File: config.mk
export PLATFORM = ihp-sg13g2
export DESIGN_NAME = conv_mdc_out_collector
export DESIGN_NICKNAME = d
export VERILOG_FILES = /design/src/rtl/conv_mdc_out_collector.sv
export SDC_FILE = /design/constraint.sdc
export NUM_CORES = 1
export LEC_CHECK = 0
export BUFFER_PORTS_ARGS = -buffer_cell sg13g2_buf_2
export CAP_MARGIN = 40
export CORE_MARGIN = 35
export CORE_UTILIZATION = 50
export DETAILED_ROUTE_END_ITERATION = 6
export PLACE_DENSITY = 0.71
export SLEW_MARGIN = 20
export SYNTH_ARGS = -nofsm -noshare
export SYNTH_HDL_FRONTEND = slang
export SYNTH_SLANG_ARGS = --single-unit
File: constraint.sdc
create_clock -name clk_i -period 10.3 [get_ports clk_i]
set_input_delay 3.09 -clock clk_i [delete_from_list [all_inputs] [get_ports clk_i]]
set_output_delay 3.09 -clock clk_i [all_outputs]
set_load 0.02 [all_outputs]
File: src/rtl/conv_mdc_out_collector.sv
// Output collector for the MDC conv kernel: tags each beat with a frame-last flag,
// tracks the input position and buffers beats in a small FWFT FIFO towards the streamer.
module conv_mdc_out_collector #(
   parameter int unsigned DATA_WIDTH = 32,
   parameter int unsigned FIFO_DEPTH = 4
) (
   input  logic                  clk_i,
   input  logic                  rst_i,
   input  logic                  clear_i,
   input  logic                  start_i,
   input  logic [31:0]           width_i,
   input  logic [31:0]           height_i,
   input  logic [DATA_WIDTH-1:0] in_data_i,
   input  logic                  in_valid_i,
   output logic                  in_ready_o,
   output logic [DATA_WIDTH-1:0] out_data_o,
   output logic                  out_valid_o,
   input  logic                  out_ready_i,
   output logic                  out_last_o,
   output logic                  line_done_o,
   output logic                  frame_done_o,
   output logic                  busy_o,
   output logic [31:0]           col_o,
   output logic [31:0]           row_o
);

   localparam int unsigned AW = $clog2(FIFO_DEPTH);
   localparam int unsigned CW = AW + 1;

   typedef enum logic [1:0] {IDLE, RUN, DRAIN, DONE} state_t;

   state_t                state, state_nxt;
   logic [31:0]           width_q, height_q, col, row;
   logic [DATA_WIDTH-1:0] mem_data [FIFO_DEPTH];
   logic                  mem_last [FIFO_DEPTH];
   logic [AW-1:0]         wr_ptr, rd_ptr;
   logic [CW-1:0]         count;
   logic                  full, empty, push, pop;
   logic                  col_end, row_end, beat_last, line_done;

   assign full      = (count == CW'(FIFO_DEPTH));
   assign empty     = (count == '0);
   assign col_end   = (col == width_q - 32'd1);
   assign row_end   = (row == height_q - 32'd1);
   assign beat_last = col_end && row_end;
   assign push      = in_valid_i && in_ready_o;
   assign pop       = out_valid_o && out_ready_i;

   // Handshake outputs depend only on registered state, never on out_ready_i.
   assign in_ready_o   = (state == RUN) && !full;
   assign out_valid_o  = !empty;
   assign out_data_o   = empty ? '0 : mem_data[rd_ptr];
   assign out_last_o   = !empty && mem_last[rd_ptr];
   assign line_done_o  = line_done;
   assign frame_done_o = (state == DONE);
   assign busy_o       = (state != IDLE);
   assign col_o        = col;
   assign row_o        = row;

   always_comb begin
      state_nxt = state;
      case (state)
         IDLE:    if (start_i) state_nxt = (width_i == '0 || height_i == '0) ? DONE : RUN;
         RUN:     if (push && beat_last) state_nxt = DRAIN;
         DRAIN:   if (pop && out_last_o) state_nxt = DONE;
         DONE:    state_nxt = IDLE;
         default: state_nxt = IDLE;
      endcase
      if (clear_i) state_nxt = IDLE;
   end

   always_ff @(posedge clk_i or posedge rst_i) begin
      if (rst_i) begin
         state     <= IDLE;
         width_q   <= '0;
         height_q  <= '0;
         col       <= '0;
         row       <= '0;
         wr_ptr    <= '0;
         rd_ptr    <= '0;
         count     <= '0;
         line_done <= 1'b0;
      end else begin
         state     <= state_nxt;
         line_done <= 1'b0;
         if (clear_i) begin
            col    <= '0;
            row    <= '0;
            wr_ptr <= '0;
            rd_ptr <= '0;
            count  <= '0;
         end else begin
            if (state == IDLE && start_i) begin
               width_q  <= width_i;
               height_q <= height_i;
               col      <= '0;
               row      <= '0;
            end
            if (push) begin
               wr_ptr <= wr_ptr + AW'(1);
               // The final beat leaves col/row parked on the last position.
               if (col_end) begin
                  line_done <= 1'b1;
                  if (!row_end) begin
                     col <= '0;
                     row <= row + 32'd1;
                  end
               end else begin
                  col <= col + 32'd1;
               end
            end
            if (pop) rd_ptr <= rd_ptr + AW'(1);
            case ({push, pop})
               2'b10:   count <= count + CW'(1);
               2'b01:   count <= count - CW'(1);
               default: count <= count;
            endcase
         end
      end
   end

   always_ff @(posedge clk_i) begin
      if (push && !clear_i) begin
         mem_data[wr_ptr] <= in_data_i;
         mem_last[wr_ptr] <= beat_last;
      end
   end

endmodule

==> impl_metrics.yaml <==
status:
  status: "finished, final reports clean"
clock_network:
  clk_latency_ps: 310
  cts_max_level: 3
  cts_max_path_buffers: 3
  numCtsBuffers: 43
  post_cts_resized: 0
  cts_tree: "built"
  postCtsHoldBufs: 0
  cts_setup_buffers: 0
  clk_pin_slew_ps: 30
  clock-sinks: 270
  cts_root_buf: "buf_8"
place:
  place.gp.congestion: 0.545
  placed_cells: 1849
  dp_hpwl_mm: 49.5
  dpl-instance-area_um2: 30700
  portBuffers: 203
critical_path:
  arrival_ps: 2020
  crit_path_end_kind: "output pin"
  startpoint_type: "flip-flop"
  r2r_cells: 12
  r2r-start: "height_q[1]"
  required_ps: 7210
  ff2ff_setup_slack_ps: 6770
  rr_endpoint: "col_o[30]"
  path_class: "flip-flop to output pin"
  critPathMaxFanout: 8
sta:
  fmax_mhz: 196
  fin_skew_ps: 10.5
  rsz0062_at_grt: "no"
  drv_slew: 0
  worst_pin_slew_ps: 698
  hold_violations: 0
  whs_ps: 289
  setup_viol: 0
  slew_headroom_pct: 72.2
  setup_tns_ps: 0
  finalCritPeriodShare_pct: 49.6
  min_period_ps: 5110
  drv_fanout: 0
floorplan:
  die_h_um: 311
  die_area_um2: 96800
  core_area_um2: 57400
  dieWidth_um: 311
  tap_cells: 0
  pin_count: 204
  rows: 63
  start_util_pct: 50.7
final_layout:
  n_fill_cell: 2983
  area_delta_synth_final_pct: 12.7
  drive_gt1_share_pct: 14.3
  final_common_cell: "dfrbpq_1"
  nNetsFinal: 1996
  final_cell_mix: "dfrbpq_1 (270), mux2_1 (217), buf_2 (203)"
  stdcell_count: 1899
  n_antenna_cell: 0
  fin_area_um2: 32800
synthesis:
  synth_largest_area_cell: "dfrbpq_1"
  syn_area_um2: 29100
  synthDistinctLibCells: 36
  synth_top_area_share_pct: 45.5
  ys_ff_latch: 270
  synth_warnings: 1
  netlist_instances: 1616
  avgSynthCellArea_um2: 18.0
  ys_seq_area_share_pct: 45.5
  synth.area.top_cells: "dfrbpq_1 (45%), mux2_1 (14%), mux4_1 (4.3%)"
detailed_routing:
  route.detailed.drc: 0
  vias: 12400
  wl_mm: 62.1
  first_iter_violations: 734
  post_drt_via_cell_ratio: 6.52
  ant_nets: 0
  wl_per_cell_um: 32.7
  dr.pass1.iters: 5
grt:
  grt_start_max_net_pins: 9
  antenna_found_initial: 0
  grt_use_total_pct: 8.07
  grt_pass1_vias: 12500
  gr-total-overflow: 0
  grt_pass1_wl_mm: 92.6
worst_hold_path:
  min_path_cells: 2
  hold_start: "mem_last[1]"
  hold_path_class: "flip-flop to flip-flop"
  min_to: "mem_last[1]"
power_and_ir_drop:
  p_per_area_nw_per_um2: 94.5
  peakVddDrop_mv: 1.23
  cellLeakagePower_nw: 1740
run:
  timing.max_cap.violations: 0
[power by group]
part,switching [W],internal (W),total (W)
sequential,0.0000937,0.00162,0.00172
clock,0.000324,0.000626,0.000952
combinational,0.000181,0.000247,0.000429
total,0.000599,0.00250,0.00310
[synth_stat cells]
cell type and instances:
nor2_1 64, xnor2_1 33, mux4_1 33, buf_1 169, inv_1 32, mux2_1 217
a22oi_1 5, nand2b_1 34, a21o_1 10, or4_1 10, and3_1 5, xor2_1 30
buf_8 6, nand2_1 92, and2_1 28, nand2_2 2, buf_4 9, buf_16 5
nand3b_1 31, nor4_1 49, nor2b_1 59, nand2b_2 1, nor3_1 29, buf_2 27
o21ai_1 84, nand4_1 44, and4_1 9, nor4_2 10, tiehi 1, a21oi_1 92
dfrbpq_1 270, or2_1 18, a221oi_1 5, nor3_2 5, or3_1 34, nand3_1 64
[kinds of logic after synthesis]
kind of cell / Yosys count / share of synthesized area (%)
simple gates: 588 / 19.8
buf+inv: 248 / 7.37
flops: 270 / 45.5
xor+xnor: 63 / 3.14
compound gates: 196 / 6.36
mux: 250 / 17.9
other cells: 1 / 0.0250
[metal layers]
metal	routed length [um]	share of wire (%)	global-route usage, %	vias to the layer above
Metal5	13	0.021	0	-
Metal4	1430	2.3	0	2
Metal3	27200	44	12.8	250
Metal2	33500	54	20.2	5809
Metal1	-	-	-	6318
[metrics by stage]
| stage | total power, W | utilization (%) | setup slack, ps |
|---|---|---|---|
| floorplan | 0.00206 | - | 4650 |
| finish | 0.00310 | 57.1 | 5190 |
| detailed placement | 0.00215 | 53.6 | 5140 |
| global route | 0.00319 | 57.1 | 5070 |
| global placement | 0.00214 | 53.6 | 5230 |
| CTS | 0.00311 | 57.1 | 5140 |
[worst max-delay path by stage]
| stage | cells past startpoint | from | endpoint |
|---|---|---|---|
| 3_5_place_dp | 9 | in_valid_i | row_o[30] |
| 4_1_cts | 5 | rd_ptr[0] | out_data_o[8] |
| 5_1_grt | 5 | rd_ptr[0] | out_data_o[8] |
| 3_3_place_gp | 9 | in_valid_i | row_o[30] |
| 2_1_floorplan | 1 | rst_i | col_o[0] |
| 6_report | 5 | rd_ptr[0] | out_data_o[8] |
[area by class of cell]
cell class	instances	area (um2)	area share, %
timing repair buffer	318	2680	8.16
tie	132	958	2.92
clock inverter	1	7.26	0.0221
inverter	32	174	0.531
clock buffer	49	2030	6.18
multi-input combinational	1097	13700	41.8
sequential	270	13200	40.4
[registers in the layout (all words and copies together) (netlist names)]
name and flops:
col_o 32, count 3, height_q 32, line_done_o 1, mem_data 128, mem_last 4, rd_ptr 2, row_o 32
state 2, width_q 32, wr_ptr 2
[worst max-delay path, stage by stage (launching register included)]
cell and delay (ps):
dfrbpq_1 370, buf_1 380, buf_1 420, mux4_1 320, nor2b_1 80, buf_2 140
(Power assumes the default switching activity.)
